**src/rtl/sdhcal_daq_pkg.sv**
```systemverilog
// Shared types and defaults for the SDHCAL DAQ readout path.
package sdhcal_daq_pkg;

    localparam int unsigned WORD_W = 16;
    localparam logic [WORD_W-1:0] DEF_HEADER_WORD = 16'hFFFF;
    localparam logic [3:0] DEF_TRAILER_TAG = 4'hA;

    typedef enum logic [2:0] {
        IDLE,
        ARMED,
        SHIFT,
        FLUSH,
        TRAILER,
        DONE
    } state_t;

    // Partial word of n valid bits (LSB-aligned in v) moved to the MSBs, zero padded.
    function automatic logic [WORD_W-1:0] left_align(input logic [WORD_W-1:0] v,
                                                     input logic [3:0] n);
        return v << (WORD_W - 32'(n));
    endfunction

endpackage

```
**src/rtl/asic_readout_collector_sync_edge_det.sv**
```systemverilog
// Two-flop synchroniser for an asynchronous input, with rise/fall pulses
// detected on the synchronised (second-stage) value.
module sync_edge_det #(
    parameter logic RST_VAL = 1'b0
) (
    input  logic Clk,
    input  logic reset,
    input  logic d,
    output logic q,
    output logic rise,
    output logic fall
);

    logic s1;
    logic s2;
    logic s2_d;

    always_ff @(posedge Clk) begin
        if (reset) begin
            s1   <= RST_VAL;
            s2   <= RST_VAL;
            s2_d <= RST_VAL;
        end else begin
            s1   <= d;
            s2   <= s1;
            s2_d <= s2;
        end
    end

    assign q    = s2;
    assign rise = s2 & ~s2_d;
    assign fall = ~s2 & s2_d;

endmodule

```
**src/rtl/asic_readout_collector.sv**
```systemverilog
// Clocks the ASIC digital-RAM serial readout, deserialises DOUT into 16-bit
// words and writes header/data/trailer frames to the USB-side FIFO.
module asic_readout_collector
    import sdhcal_daq_pkg::*;
#(
    parameter int unsigned        CLK_DIV     = 4,
    parameter logic [WORD_W-1:0]  HEADER_WORD = DEF_HEADER_WORD,
    parameter logic [3:0]         TRAILER_TAG = DEF_TRAILER_TAG,
    parameter logic [15:0]        TIMEOUT     = 16'd40000
) (
    input  logic        Clk,
    input  logic        reset,
    input  logic        StartReadout,
    input  logic        TRANSMITON_B,
    input  logic        DOUT,
    output logic        CK_READ,
    output logic [15:0] FifoData,
    output logic        FifoWrEn,
    input  logic        FifoFull,
    output logic        ReadoutBusy,
    output logic        FrameDone,
    output logic [15:0] WordCount,
    output logic        Overflow,
    output logic        Timeout
);

    localparam logic [15:0] DIV_LAST     = 16'(CLK_DIV - 1);
    localparam logic [15:0] TIMEOUT_LAST = TIMEOUT - 16'd1;

    state_t state;
    state_t next_state;

    logic start_q, start_rise, unused_start_fall;
    logic tx_b, tx_rise, unused_tx_fall;
    logic dout_s, unused_dout_rise, unused_dout_fall;

    logic [15:0]       div_cnt;
    logic              ck_read;
    logic [WORD_W-1:0] shift_reg;
    logic [WORD_W-1:0] shift_in;
    logic [3:0]        bit_cnt;
    logic [15:0]       timeout_cnt;
    logic [15:0]       word_count;
    logic              overflow;
    logic              timeout_flag;
    logic [WORD_W-1:0] fifo_data;
    logic              fifo_wr_en;

    logic              running;
    logic              running_next;
    logic              sample_tick;
    logic              wr_req;
    logic [WORD_W-1:0] wr_data;
    logic              clear_frame;
    logic              shift_en;
    logic              count_word;
    logic              set_timeout;

    sync_edge_det #(.RST_VAL(1'b0)) u_sync_start (
        .Clk(Clk), .reset(reset), .d(StartReadout),
        .q(start_q), .rise(start_rise), .fall(unused_start_fall)
    );

    sync_edge_det #(.RST_VAL(1'b1)) u_sync_tx (
        .Clk(Clk), .reset(reset), .d(TRANSMITON_B),
        .q(tx_b), .rise(tx_rise), .fall(unused_tx_fall)
    );

    sync_edge_det #(.RST_VAL(1'b0)) u_sync_dout (
        .Clk(Clk), .reset(reset), .d(DOUT),
        .q(dout_s), .rise(unused_dout_rise), .fall(unused_dout_fall)
    );

    assign running      = (state == ARMED) || (state == SHIFT);
    assign running_next = (next_state == ARMED) || (next_state == SHIFT);
    // Tick is the cycle whose edge drives CK_READ 0->1; DOUT is sampled here.
    assign sample_tick  = running && (div_cnt == DIV_LAST) && !ck_read;
    assign shift_in     = {shift_reg[WORD_W-2:0], dout_s};

    always_comb begin
        next_state  = state;
        wr_req      = 1'b0;
        wr_data     = '0;
        clear_frame = 1'b0;
        shift_en    = 1'b0;
        count_word  = 1'b0;
        set_timeout = 1'b0;
        case (state)
            IDLE: begin
                if (start_rise) begin
                    clear_frame = 1'b1;
                    wr_req      = 1'b1;
                    wr_data     = HEADER_WORD;
                    next_state  = ARMED;
                end
            end
            ARMED: begin
                if (sample_tick && !tx_b) begin
                    shift_en   = 1'b1;
                    next_state = SHIFT;
                end else if (timeout_cnt == TIMEOUT_LAST) begin
                    set_timeout = 1'b1;
                    next_state  = TRAILER;
                end
            end
            SHIFT: begin
                if (tx_rise) begin
                    next_state = FLUSH;
                end else if (sample_tick && !tx_b) begin
                    shift_en = 1'b1;
                    if (bit_cnt == 4'd15) begin
                        wr_req     = 1'b1;
                        wr_data    = shift_in;
                        count_word = 1'b1;
                    end
                end
            end
            FLUSH: begin
                if (bit_cnt != 4'd0) begin
                    wr_req     = 1'b1;
                    wr_data    = left_align(shift_reg, bit_cnt);
                    count_word = 1'b1;
                end
                next_state = TRAILER;
            end
            TRAILER: begin
                wr_req     = 1'b1;
                wr_data    = {TRAILER_TAG, word_count[11:0]};
                next_state = DONE;
            end
            DONE: begin
                next_state = IDLE;
            end
            default: begin
                next_state = IDLE;
            end
        endcase
    end

    always_ff @(posedge Clk) begin
        if (reset) begin
            state        <= IDLE;
            div_cnt      <= '0;
            ck_read      <= 1'b0;
            shift_reg    <= '0;
            bit_cnt      <= '0;
            timeout_cnt  <= '0;
            word_count   <= '0;
            overflow     <= 1'b0;
            timeout_flag <= 1'b0;
            fifo_data    <= '0;
            fifo_wr_en   <= 1'b0;
        end else begin
            state <= next_state;

            // Divider follows next_state so CK_READ drops the same edge the FSM leaves SHIFT/ARMED.
            if (!running_next) begin
                div_cnt <= '0;
                ck_read <= 1'b0;
            end else if (div_cnt == DIV_LAST) begin
                div_cnt <= '0;
                ck_read <= ~ck_read;
            end else begin
                div_cnt <= div_cnt + 16'd1;
            end

            fifo_wr_en <= wr_req && !FifoFull;
            if (wr_req && !FifoFull) begin
                fifo_data <= wr_data;
            end
            overflow     <= (overflow && !clear_frame) || (wr_req && FifoFull);
            timeout_flag <= (timeout_flag && !clear_frame) || set_timeout;

            if (shift_en) begin
                shift_reg <= shift_in;
            end
            if (clear_frame) begin
                bit_cnt <= '0;
            end else if (shift_en) begin
                bit_cnt <= bit_cnt + 4'd1;
            end

            if (clear_frame) begin
                timeout_cnt <= '0;
            end else if (state == ARMED) begin
                timeout_cnt <= timeout_cnt + 16'd1;
            end

            if (clear_frame) begin
                word_count <= '0;
            end else if (count_word && (word_count != '1)) begin
                word_count <= word_count + 16'd1;
            end
        end
    end

    assign CK_READ     = ck_read;
    assign FifoData    = fifo_data;
    assign FifoWrEn    = fifo_wr_en;
    assign ReadoutBusy = (state != IDLE);
    assign FrameDone   = (state == DONE);
    assign WordCount   = word_count;
    assign Overflow    = overflow;
    assign Timeout     = timeout_flag;

endmodule
```
**config.mk**
```make
export PLATFORM = asap7
export DESIGN_NAME = asic_readout_collector
export DESIGN_NICKNAME = d
export VERILOG_FILES = /design/src/rtl/sdhcal_daq_pkg.sv /design/src/rtl/asic_readout_collector_sync_edge_det.sv /design/src/rtl/asic_readout_collector.sv
export SDC_FILE = /design/constraint.sdc
export NUM_CORES = 1
export LEC_CHECK = 0
export ABC_AREA = 1
export BUFFER_PORTS_ARGS = -buffer_cell BUFx4_ASAP7_75t_R
export CAP_MARGIN = 20
export CORE_AREA = 1 1 14 14.2
export CORNER = BC
export DETAILED_ROUTE_END_ITERATION = 7
export DIE_AREA = 0 0 15 15.2
export MAX_ROUTING_LAYER = M5
export PLACE_DENSITY = 0.79
export RECOVER_POWER = 50
export SETUP_SLACK_MARGIN = 5.0
export SKIP_CTS_REPAIR_TIMING = 1
export SYNTH_ARGS = -nofsm -noshare
export SYNTH_HDL_FRONTEND = slang
export SYNTH_SLANG_ARGS = --single-unit
```
**constraint.sdc**
```tcl
# times in ps, capacitances in fF
create_clock -name Clk -period 216 [get_ports Clk]
set_input_delay 10.8 -clock Clk [delete_from_list [all_inputs] [get_ports Clk]]
set_output_delay 10.8 -clock Clk [all_outputs]
set_load 1 [all_outputs]
```
After elaboration in Yosys (flattened, before gate mapping)

Index checks and enable logic that the tools add are counted.

Add/sub/neg operators: 5
Multipliers: 0
Div/mod/pow operators: 0
$lt $le $gt $ge: 0
Equal/unequal tests: 11
Shift-type cells: 1
Muxes and demuxes: 25
Bitwise gates (word level): 6
Reduce and logical (&&, ||, !) cells: 22

Operators with widths:

| kind                    | number |
|---|---|
| $mux W16                | 5 |
| $pmux W16 S4            | 1 |
| $add A16 B1 Y16 const B | 3 |
| $shl A16 B32 Y16        | 1 |
| $eq A16 B16 Y1 const B  | 1 |
| $eq A16 B2 Y1 const B   | 1 |
| $ne A16 B16 Y1 const B  | 1 |
| $pmux W3 S5             | 1 |
| $mux W3                 | 4 |
| $mux W1                 | 11 |
| $eq A3 B2 Y1 const B    | 3 |
| $logic_and A1 B1 Y1     | 8 |
| $eq A3 B1 Y1 const B    | 2 |
| $eq A3 B3 Y1 const B    | 2 |
| $sub A5 B4 Y6 const A   | 1 |
| $add A4 B1 Y4 const B   | 1 |
| $eq A4 B4 Y1 const B    | 1 |
| $logic_not A1 Y1        | 4 |
| $logic_or A1 B1 Y1      | 4 |
| $not A1 Y1              | 4 |
| $pmux W1 S2             | 2 |
| $pmux W1 S4             | 1 |
| $reduce_bool A4 Y1      | 1 |
| $reduce_or A2 Y1        | 2 |
| other kinds (4)         | 5 |

Bits in registers: 99
Bits in latches: 0
Memory bits (writable): 0
Bits in read-only memories: 0
Input port bits: 6
Output and inout bits: 38
Word-level logic and storage cells: 89
Memories kept: 0

Longest topological paths before layout

Gate-level depths: netlist of the first run.

Word-level depth: 11
Mapped depth: 12
Mapped depth without buffers: 12

By module

Synthesis of the first run repeated with hierarchy kept, for this count alone.

Cells, all modules: 776
Area, all modules: 92.364 sq um

Modules (own cells, without submodules):

| module                           | instances | cells an instance | area each (sq um) | sequential area each (sq um) |
|---|---|---|---|---|
| asic_readout_collector           | 1         | 742               | 87.670            | 26.536 |
| sync_edge_det at u_sync_dout ... | 2         | 11                | 1.545             | 0.875 |
| sync_edge_det at u_sync_tx       | 1         | 12                | 1.604             | 0.875 |

Worst setup path before layout of the first run

Ideal clock, no wire load.

Path type: reg-to-reg
From: reg bit_cnt[0]
To: reg word_count[6], in the netlist WordCount[6]
Setup time: 15.4 ps
Data arrival time: 231.3 ps
Data required time: 200.6 ps
Slack: -30.7 ps
Cell stages (with the launch flop): 13
Path buffers: 1
Period minus slack after synthesis: 246.7 ps
Path through: DFFHQNx1 -> NAND2x2 -> INVx2 -> NAND2x1 -> NOR2x1 -> NOR2x2 -> INVx2 -> NAND2x2 -> INVx3 -> AOI21x1 -> BUFx12f -> NOR2x2 -> NOR2x2

Word-level cells in the longest chain between the ends: 6
Elaborated cells on any way between the ends: 8
Those cells by class: 1 x eq/ne; 5 x mux; 2 x reduce/logical

RTL lines:

| element                  | line                          | text |
|---|---|---|
| start: declaration       | asic_readout_collector.sv:41  | `logic [3:0] bit_cnt;` |
| start signal: assignment | asic_readout_collector.sv:180 | `bit_cnt <= bit_cnt + 4'd1;` |
| $eq A4 B4 Y1             | asic_readout_collector.sv:111 | `if (bit_cnt == 4'd15) begin` |
| $mux W1                  | asic_readout_collector.sv:111 |  |
| $mux W1                  | asic_readout_collector.sv:109 | `end else if (sample_tick && !tx_b) begin` |
| $mux W1                  | asic_readout_collector.sv:107 | `if (tx_rise) begin` |
| $pmux W1 S2 *            | asic_readout_collector.sv:88  | `case (state)` |
| $logic_and A1 B1 Y1 *    | asic_readout_collector.sv:191 | `end else if (count_word && (word_count != '1)) begin` |
| end signal: assignment   | asic_readout_collector.sv:192 | `word_count <= word_count + 16'd1;` |
| end: declaration         | asic_readout_collector.sv:43  | `logic [15:0] word_count;` |

Every way passes the cells marked *; elsewhere a longest branch is shown, timed or not.
A chain may end at the register's enable or synchronous reset.

Worst setup path in the final report of the first run

From: reg state[1]
To: reg fifo_data[9], in the netlist FifoData[9]

Word-level cells in the longest chain between the ends: 9
Elaborated cells on any way between the ends: 16
Those cells by class: 4 x eq/ne; 6 x mux; 6 x reduce/logical

RTL lines:

| element                                             | line                                                       | text |
|---|---|---|
| start: declaration                                  | asic_readout_collector.sv:30                               | `state_t state;` |
| start signal: assignment                            | asic_readout_collector.sv:154                              | `state <= next_state;` |
| $eq A3 B1 Y1 / $eq A3 B2 Y1 (equally long branches) | asic_readout_collector.sv:74, asic_readout_collector.sv:88 |  |
| $logic_or A1 B1 Y1                                  | asic_readout_collector.sv:74                               | `assign running = (state == ARMED) \|\| (state == SHIFT);` |
| $logic_and A1 B1 Y1 (2 in a row)                    | asic_readout_collector.sv:77                               | `assign sample_tick = running && (div_cnt == DIV_LAST) && !ck_read;` |
| $logic_and A1 B1 Y1                                 | asic_readout_collector.sv:109                              |  |
| $mux W1                                             | asic_readout_collector.sv:109                              |  |
| $mux W1                                             | asic_readout_collector.sv:107                              |  |
| $pmux W1 S4                                         | asic_readout_collector.sv:88                               |  |
| $logic_and A1 B1 Y1                                 | asic_readout_collector.sv:168                              | `if (wr_req && !FifoFull) begin` |
| end signal: assignment                              | asic_readout_collector.sv:169                              | `fifo_data <= wr_data;` |
| end: declaration                                    | asic_readout_collector.sv:46                               | `logic [WORD_W-1:0] fifo_data;` |

Several ways; a longest one is shown, not always the timed one.

==> results of run 1 <==
-- cells by family after synthesis --
group,share of synthesized area
AO/OA/AOI/OAI,0.223
XOR/XNOR,0.0518
buffers and inverters,0.0845
flip-flops,0.311
AND/OR/NAND/NOR,0.330
-- path summary, 6_finish.rpt --
check | from | to | slack (ps) | cells after the start
worst max register to register | state[1] | FifoData[9] | -9 | 10
worst max-delay path | state[1] | FifoData[9] | -9 | 10
worst min register to register | u_sync_dout.s1 | u_sync_dout.q | 32 | 1
worst min-delay path | FifoFull | Overflow | 2 | 4
-- synthesized netlist by cell type, types with 5 or more instances --
| master | instances | share of area |
|---|---|---|
| INVx1 | 107 | 0.050 |
| BUFx2 | 20 | 0.016 |
| INVx2 | 5 | 0.0031 |
| NOR3x1 | 7 | 0.012 |
| AND3x1 | 28 | 0.026 |
| XOR2x2 | 27 | 0.047 |
| NOR2x2 | 13 | 0.020 |
| NAND2x1 | 68 | 0.064 |
| AND2x2 | 44 | 0.041 |
| OA21x2 | 34 | 0.037 |
| OAI21x1 | 49 | 0.062 |
| NAND2x2 | 13 | 0.020 |
| AOI21x1 | 49 | 0.062 |
| NAND3x1 | 13 | 0.022 |
| AND4x1 | 5 | 0.0055 |
| DFFHQNx1 | 99 | 0.31 |
| AO21x1 | 51 | 0.048 |
| NOR2x1 | 102 | 0.096 |
-- through the flow --
step	util	hold WS, ps	TNS (ps)	worst slack [ps]	std cells
after floorplan	-	13.0	-687	-25.9	770
after global placement	0.644	30.6	-66.5	-3.34	983
after detailed placement	0.644	30.7	-308	-9.05	983
after CTS	0.657	-27.8	-275	-13.2	999
after global routing	0.689	0.942	-517	-15.4	1042
final	0.689	1.74	-178	-8.89	1042
-- worst max-delay path, delay by kind of cell, from the launching register on --
kind | cells | cell delay (ps)
compound gates | 2 | 42
flops | 1 | 50
buf+inv | 3 | 32
simple gates | 5 | 83
-- final cells by class --
class                           count  area (um2)
Timing Repair Buffer              185        18.0
Multi-Input combinational cell    528        58.1
Clock buffer                       10        1.15
Inverter                          117        5.64
Timing Repair inverter              1      0.0437
Tap cell                           96        2.80
Sequential cell                    99        28.9
Fill cell                         799        52.2
Clock inverter                      6        1.15
-- routing by layer --
| metal | global-route usage | wire (um) | vias up |
|---|---|---|---|
| M6 | - | 0 | 0 |
| M7 | - | 0 | - |
| M5 | 0.0190 | 32 | 0 |
| M3 | 0.201 | 925 | 247 |
| M1 | - | - | 2784 |
| M2 | 0.199 | 659 | 3537 |
| M4 | 0.0266 | 119 | 32 |
-- power by group --
part / internal [uW] / total, uW / switching, uW
Combinational: 52.0 / 115 / 62.9
Sequential: 693 / 697 / 3.62
Clock: 163 / 443 / 280
Total: 908 / 1260 / 347
==> flow_metrics.py, run 1 <==
metrics = {
    "flow_run": {
        "cap_violations": 0,
    },
    "routing": {
        "routed-via-count": 6600,
        "wire_per_inst_um": 1.67,
        "firstDrtPassIters": 4,
        "routed_wl_um": 1740,
        "drt-initial-drc-count": 84,
        "antenna_left": 0,
        "drc": 0,
        "via_per_inst": 6.33,
    },
    "critical_path": {
        "cp_slowest_cell": "DFFHQNx1",
        "cp.required_ps": 257,
        "crit_type": "reg -> reg",
        "crit_fanout": 8,
        "cp-end-kind": "flop",
        "crit_chain": "AND3x4 -> INVx5 -> AOI21x1 -> NAND3x2 -> NAND2x2 -> OA21x2 -> BUFx6f -> INVx8 -> NOR2x2 -> NOR2x1",
        "cp.arrival_ps": 266,
        "max_stage_delay_ps": 50,
        "cp-start-kind": "flop",
    },
    "cells_and_area": {
        "nets": 947,
        "final_cell_mix": "INVx1 (104), BUFx3 (104), DFFHQNx1 (95), NOR2x1 (84), NAND2x1 (56)",
        "area_growth_pct": 24.7,
        "n_antenna_cell": 0,
        "final_area_um2": 116,
        "drive_above_1_share": 0.416,
    },
    "floorplan": {
        "io_pins": 44,
        "die_h_um": 15.2,
        "fp.dieArea_um2": 228,
        "floorplan.rows": 48,
        "core_area_um2": 168,
        "start_util": 0.553,
        "die_w_um": 15,
    },
    "clocking": {
        "path_clk_slew_ps": 24,
        "clock_path_buffers": 2,
        "root_buffer": "BUFx4",
        "tritoncts": "built",
        "h-tree-depth": 3,
        "clock_latency_ps": 53,
        "clock-sinks": 99,
        "numCtsBuffers": 9,
    },
    "synthesis": {
        "ys_seq_elements": 99,
        "async_flop_share": 0,
        "dominantRegCellSynth": "DFFHQNx1",
        "ys_seq_area_frac": 0.311,
        "syn-cell-area_um2": 92.9,
        "postSynthCellCount": 770,
        "yosysWarnings": 1,
        "syn_area_per_cell_um2": 0.121,
        "synth_cell_types": 40,
        "synth_nets": 776,
    },
    "grt": {
        "grt_pass1_vias": 6174,
        "globalRouteTotalUtil": 0.120,
        "grt-ovfl-total": 0,
        "grt_pass1_wl_um": 2780,
        "grt_start_max_net_pins": 32,
    },
    "timing": {
        "slew_headroom": 0.652,
        "final_hold_viol_count": 0,
        "finalMaxSlewViolations": 0,
        "fin_crit_sh": 1.04,
        "layout_setup_ws_ps": -8.89,
        "max_slew.worst_pin.slew_ps": 111,
        "setup_viol": 40,
        "rsz0062_at_grt": "true",
        "fin_worst_skew_ps": 5.29,
        "period_minus_slack_ps": 225,
        "max_clock_freq_ghz": 4.45,
    },
    "power_and_ir_drop": {
        "fin_total_pwr_uw": 1260,
        "vdd_drop_max_mv": 4.23,
        "powerDensity_mw_per_mm2": 10800,
        "leakagePower_uw": 0.0877,
    },
    "placement": {
        "dpl_cell_area_um2": 108,
        "gp_congestion": 0.582,
        "portBuffers": 43,
        "dp_hpwl_um": 1350,
    },
    "status": {
        "outcome": "complete, but fails checks",
        "violations": "setup timing",
    },
    "worst_hold_path": {
        "hold_path_class": "in -> reg",
    },
}
Power figures use the tool's default switching activity.
==> run 2, diff against run 1 <==
--- a/config.mk
+++ b/config.mk
@@ -8,10 +8,11 @@
 export ABC_AREA = 1
 export BUFFER_PORTS_ARGS = -buffer_cell BUFx4_ASAP7_75t_R
 export CAP_MARGIN = 20
-export CORE_AREA = 1 1 14 14.2
+export CORE_AREA = 2 2 14.9 15.1
 export CORNER = BC
+export CTS_BUF_LIST = BUFx4_ASAP7_75t_R BUFx8_ASAP7_75t_R
 export DETAILED_ROUTE_END_ITERATION = 7
-export DIE_AREA = 0 0 15 15.2
+export DIE_AREA = 0 0 16.9 17.1
 export MAX_ROUTING_LAYER = M5
 export PLACE_DENSITY = 0.79
 export RECOVER_POWER = 50
@@ -19,4 +20,6 @@
 export SKIP_CTS_REPAIR_TIMING = 1
 export SYNTH_ARGS = -nofsm -noshare
 export SYNTH_HDL_FRONTEND = slang
+export SYNTH_HIERARCHICAL = 1
+export SYNTH_MINIMUM_KEEP_SIZE = 0
 export SYNTH_SLANG_ARGS = --single-unit
==> run 2 against run 1 <==
  * First-iteration DRC count grew 20%
  * Largest power group unchanged
  * Critical path type unchanged
  * Clock skew down 0.86 ps
  * The flow still finishes with violations (setup timing)
  * Cell count fell by 2.7%
  * Clock power fell by 13%
  * Wire length up 2.4%
  * Sequential power barely moved
  * Cell area shrank 4.2%
  * Total power shrank 4.9%
  * Highest routed layer unchanged
  * Critical endpoint is now FifoData[5]
==> flow_metrics.py, run 2 <==
metrics = {
    "status": {
        "outcome": "complete, but fails checks",
        "violations": "setup timing",
    },
    "power_and_ir_drop": {
        "leakagePower_uw": 0.0819,
        "powerDensity_mw_per_mm2": 10800,
        "vdd_drop_max_mv": 4.97,
    },
    "placement": {
        "placed_cells": 966,
        "portBuffers": 43,
        "dp_hpwl_um": 1420,
        "dp_worst_setup_slack_ps": -12.8,
        "dpl_cell_area_um2": 106,
        "gp_congestion": 0.608,
    },
    "critical_path": {
        "reg2reg_depth": 10,
        "r2r_start": "state[2]",
        "crit_fanout": 8,
        "cp-end-kind": "flop",
        "crit_chain": "INVx2 -> OR3x4 -> AOI21x1 -> BUFx3 -> AND3x1 -> AOI21x1 -> AOI21x1 -> BUFx6f -> NAND2x1 -> AOI21x1",
        "max_stage_delay_ps": 46,
        "worstReg2RegEnd": "FifoData[5]",
        "cp_slowest_cell": "DFFHQNx1",
        "cp-start-kind": "flop",
        "cp.required_ps": 253,
        "crit_type": "reg -> reg",
        "crit_top_cell": "AOI21x1",
        "r2r_setup_slack_ps": -10,
        "cp.arrival_ps": 263,
    },
    "clocking": {
        "clock-sinks": 99,
        "numCtsBuffers": 9,
        "clock_path_buffers": 2,
        "tritoncts": "built",
        "path_clk_slew_ps": 23,
        "h-tree-depth": 3,
        "root_buffer": "BUFx4",
        "clock_latency_ps": 50,
    },
    "routing": {
        "via_per_inst": 6.50,
        "wire_per_inst_um": 1.75,
        "antenna_left": 0,
        "drt-initial-drc-count": 101,
        "routed-via-count": 6586,
        "drc": 0,
        "routed_wl_um": 1780,
        "firstDrtPassIters": 3,
    },
    "timing": {
        "fin_crit_sh": 1.05,
        "final.setup.tns_ps": -257,
        "fin_worst_skew_ps": 4.43,
        "period_minus_slack_ps": 226,
        "layout_setup_ws_ps": -9.98,
        "setup_viol": 44,
        "rsz0062_at_grt": "true",
        "finalMaxSlewViolations": 0,
        "max_clock_freq_ghz": 4.43,
        "final_hold_viol_count": 0,
        "max_slew.worst_pin.slew_ps": 64.1,
        "slew_headroom": 0.800,
    },
    "cells_and_area": {
        "finalNonFillerCells": 1014,
        "nets": 921,
        "n_antenna_cell": 0,
        "final_cell_mix": "INVx1 (104), DFFHQNx1 (98), NOR2x1 (92), BUFx3 (82), NAND2x1 (74)",
        "final_common_cell": "INVx1",
        "area_growth_pct": 21.4,
        "fill_cells": 800,
        "final_area_um2": 111,
        "drive_above_1_share": 0.361,
    },
    "worst_hold_path": {
        "hold_path_class": "in -> reg",
        "hp-start": "FifoFull",
        "min_delay_path_depth": 5,
        "min_to": "Overflow",
    },
    "grt": {
        "grt_pass1_vias": 6243,
        "grt_start_max_net_pins": 25,
        "grt-ovfl-total": 0,
        "globalRouteTotalUtil": 0.0964,
        "grt_pass1_wl_um": 2890,
    },
    "floorplan": {
        "die_w_um": 16.9,
        "start_util": 0.562,
        "fp.dieArea_um2": 289,
        "die_h_um": 17.1,
        "floorplan.rows": 47,
        "io_pins": 44,
        "core_area_um2": 162,
    },
    "flow_run": {
        "cap_violations": 0,
    },
    "synthesis": {
        "postSynthCellCount": 768,
        "syn_area_per_cell_um2": 0.119,
        "syn-cell-area_um2": 91.3,
        "yosysWarnings": 35,
        "synth_nets": 774,
    },
}
-- run 2: report_power, final --
group,internal (uW),total (uW),switching (uW)
logic,52.3,113,60.5
clock network,145,384,240
registers,693,697,3.74
total,890,1190,304
-- run 2: how the worst max path moves through the flow --
stage                               to  slack (ps)  cells after the start       start
final                      FifoData[5]         -10                     10    state[2]
after global routing        div_cnt[5]         -18                     13  div_cnt[0]
after CTS                 FifoData[14]         -11                     12  div_cnt[0]
after detailed placement   div_cnt[13]         -13                     11  div_cnt[0]
after global placement    FifoData[14]          -7                     12  div_cnt[0]
after floorplan           FifoData[15]         -26                     12  div_cnt[0]
-- run 2: area by class of cell --
class / instances / area, um2 / area share
Clock inverter: 4 / 0.335 / 0.00302
Inverter: 118 / 5.50 / 0.0496
Timing Repair Buffer: 164 / 16.2 / 0.146
Tap cell: 94 / 2.74 / 0.0247
Clock buffer: 12 / 1.22 / 0.0110
Multi-Input combinational cell: 523 / 56.0 / 0.505
Sequential cell: 99 / 28.9 / 0.260
-- run 2: metal layers --
metal  share of wire  track usage  wire length (um)  vias up
M4             0.072       0.0181               128       34
M7                 0            -                 0        -
M6                 0            -                 0        0
M1                 -            -                 -     2741
M2              0.37        0.155               652     3564
M3              0.54        0.164               958      247
M5             0.021       0.0181                38        0
-- run 2: per-stage QoR --
step	power [uW]	hold WS [ps]	util
final	1190	4.64	0.683
after global routing	1220	1.71	0.683
after CTS	1180	-27.3	0.661
after detailed placement	825	29.0	0.652
after global placement	823	28.8	0.652
after floorplan	802	6.01	-
-- run 2: critical path: cells and delay by family, from the launching register on --
family,cells,cell delay [ps]
AO/OA/AOI/OAI,4,54
buffers and inverters,3,44
flip-flops,1,46
AND/OR/NAND/NOR,3,63
==> run 3, diff against run 2 <==
--- a/config.mk
+++ b/config.mk
@@ -6,6 +6,7 @@
 export NUM_CORES = 1
 export LEC_CHECK = 0
 export ABC_AREA = 1
+export ABC_CLOCK_PERIOD_IN_PS = 216
 export BUFFER_PORTS_ARGS = -buffer_cell BUFx4_ASAP7_75t_R
 export CAP_MARGIN = 20
 export CORE_AREA = 2 2 14.9 15.1
@@ -16,6 +17,7 @@
 export MAX_ROUTING_LAYER = M5
 export PLACE_DENSITY = 0.79
 export RECOVER_POWER = 50
+export REMOVE_ABC_BUFFERS = 1
 export SETUP_SLACK_MARGIN = 5.0
 export SKIP_CTS_REPAIR_TIMING = 1
 export SYNTH_ARGS = -nofsm -noshare
==> run 3 against run 2 <==
  * The flow still finishes with violations (setup timing)
  * Non-clock buffer count grew 7
  * Largest power group unchanged
  * Largest cell class unchanged
  * Combinational power is essentially flat
  * Register-to-register slack lost 5 ps
  * Global-route usage grew 0.35 points
  * Cell count grew 0.99%
==> flow_metrics.py, run 3 (same netlist as run 2, synthesis figures left out) <==
metrics = {
    "timing": {
        "max_slew.worst_pin.slew_ps": 73.8,
        "slew_headroom": 0.769,
        "max_clock_freq_ghz": 4.33,
        "hold_slack_ps": 4.88,
        "final_hold_viol_count": 0,
        "fin_worst_skew_ps": 4.19,
        "setup_viol": 66,
        "rsz0062_at_grt": "true",
        "period_minus_slack_ps": 231,
        "final.setup.tns_ps": -599,
        "fin_crit_sh": 1.07,
        "layout_setup_ws_ps": -15.0,
        "finalMaxSlewViolations": 0,
    },
    "routing": {
        "antenna_left": 0,
        "drt-initial-drc-count": 174,
        "routed_wl_um": 1920,
        "wire_per_inst_um": 1.88,
        "routed-via-count": 6828,
        "drc": 0,
        "firstDrtPassIters": 4,
        "via_per_inst": 6.67,
    },
    "grt": {
        "grt_pass1_vias": 6366,
        "grt_start_max_net_pins": 27,
        "globalRouteTotalUtil": 0.0999,
        "grt_pass1_wl_um": 2930,
        "grt-ovfl-total": 0,
    },
    "floorplan": {
        "core_area_um2": 162,
        "die_h_um": 17.1,
        "die_w_um": 16.9,
        "io_pins": 44,
        "start_util": 0.562,
        "fp.dieArea_um2": 289,
        "floorplan.rows": 47,
    },
    "clocking": {
        "path_clk_slew_ps": 24,
        "root_buffer": "BUFx4",
        "clock_path_buffers": 2,
        "h-tree-depth": 3,
        "tritoncts": "built",
        "numCtsBuffers": 9,
        "clock_latency_ps": 51,
        "clock-sinks": 99,
    },
    "cells_and_area": {
        "nets": 931,
        "final_common_cell": "INVx1",
        "final_cell_mix": "INVx1 (107), DFFHQNx1 (99), NOR2x1 (89), BUFx3 (86), NAND2x1 (76)",
        "drive_above_1_share": 0.361,
        "area_growth_pct": 22.2,
        "final_area_um2": 112,
        "n_antenna_cell": 0,
    },
    "critical_path": {
        "r2r_setup_slack_ps": -15,
        "crit_fanout": 8,
        "cp-end-kind": "flop",
        "crit_start": "state[2]",
        "cp.arrival_ps": 273,
        "r2r_start": "state[2]",
        "crit_type": "reg -> reg",
        "cp-start-kind": "flop",
        "cp.required_ps": 258,
        "reg2reg_depth": 11,
    },
    "placement": {
        "dpl_cell_area_um2": 105,
        "portBuffers": 43,
        "dp_worst_setup_slack_ps": -15.7,
        "gp_congestion": 0.655,
        "dp_hpwl_um": 1470,
    },
    "worst_hold_path": {
        "hold_path_class": "in -> reg",
        "min_delay_path_depth": 5,
        "hp-start": "FifoFull",
    },
    "power_and_ir_drop": {
        "leakagePower_uw": 0.0826,
        "vdd_drop_max_mv": 4.48,
        "powerDensity_mw_per_mm2": 10700,
    },
    "status": {
        "outcome": "complete, but fails checks",
        "violations": "setup timing",
    },
    "flow_run": {
        "cap_violations": 0,
    },
}
==> run 3: cell count changes in the layout (fill, tap and decap cells not counted), moves of 3 or more <==
cell / previous run / this run
BUFx3: 82 / 86
BUFx4: 56 / 52
BUFx6f: 18 / 27
NOR2x2: 17 / 20
INVx5: 1 / 4
INVx1: 104 / 107
NOR2x1: 92 / 89
==> run 3: critical path, cell delays in order, from the launching register on <==
cell	delay (ps)
DFFHQNx1	49
INVx2	12
OR3x4	36
AOI21x1	12
BUFx3	16
AOI21x1	9
INVx1	13
OAI21x1	11
NOR2x1	15
NAND3x1	13
BUFx6f	21
NOR2x2	9
==> run 3: power by group <==
part | leakage [uW] | internal, uW | total [uW] | switching, uW
Clock | 0.00117 | 124 | 388 | 264
Combinational | 0.0652 | 49.7 | 112 | 62.5
Sequential | 0.0162 | 693 | 697 | 3.74
==> run 3: per-layer routing <==
layer  vias to the layer above  part of all wire  GRT usage  routed length (um)
M6                           0                 0          -                   0
M2                        3703              0.36      0.159                 685
M3                         317              0.55      0.173                1050
M1                        2762                 -          -                   -
M4                          46             0.077     0.0195                 147
M7                           -                 0          -                   0
M5                           0             0.020     0.0163                  39
==> run 3: area by class of cell <==
cell class                 instances  area [um2]
timing repair buffer             171        16.9
timing repair inverter             3       0.233
clock buffer                       9       0.919
tap                               94        2.74
sequential                        99        28.9
inverter                         118        5.45
clock inverter                     7       0.642
fill                             811        50.8
multi-input combinational        523        55.8
==> run 3: path summary, 6_finish.rpt <==
| kind | endpoint |
|---|---|
| setup / recovery | div_cnt[4] |
| hold / removal | Overflow |
| setup reg to reg | div_cnt[4] |
| hold reg to reg | u_sync_start/q |
==> run 3: metrics by stage <==
stage / total power, uW / utilization / cells
after CTS: 1190 / 0.657 / 987
after floorplan: 793 / - / 740
after global placement: 826 / 0.648 / 971
after detailed placement: 828 / 0.648 / 971
after global routing: 1220 / 0.687 / 1024
final: 1200 / 0.687 / 1024
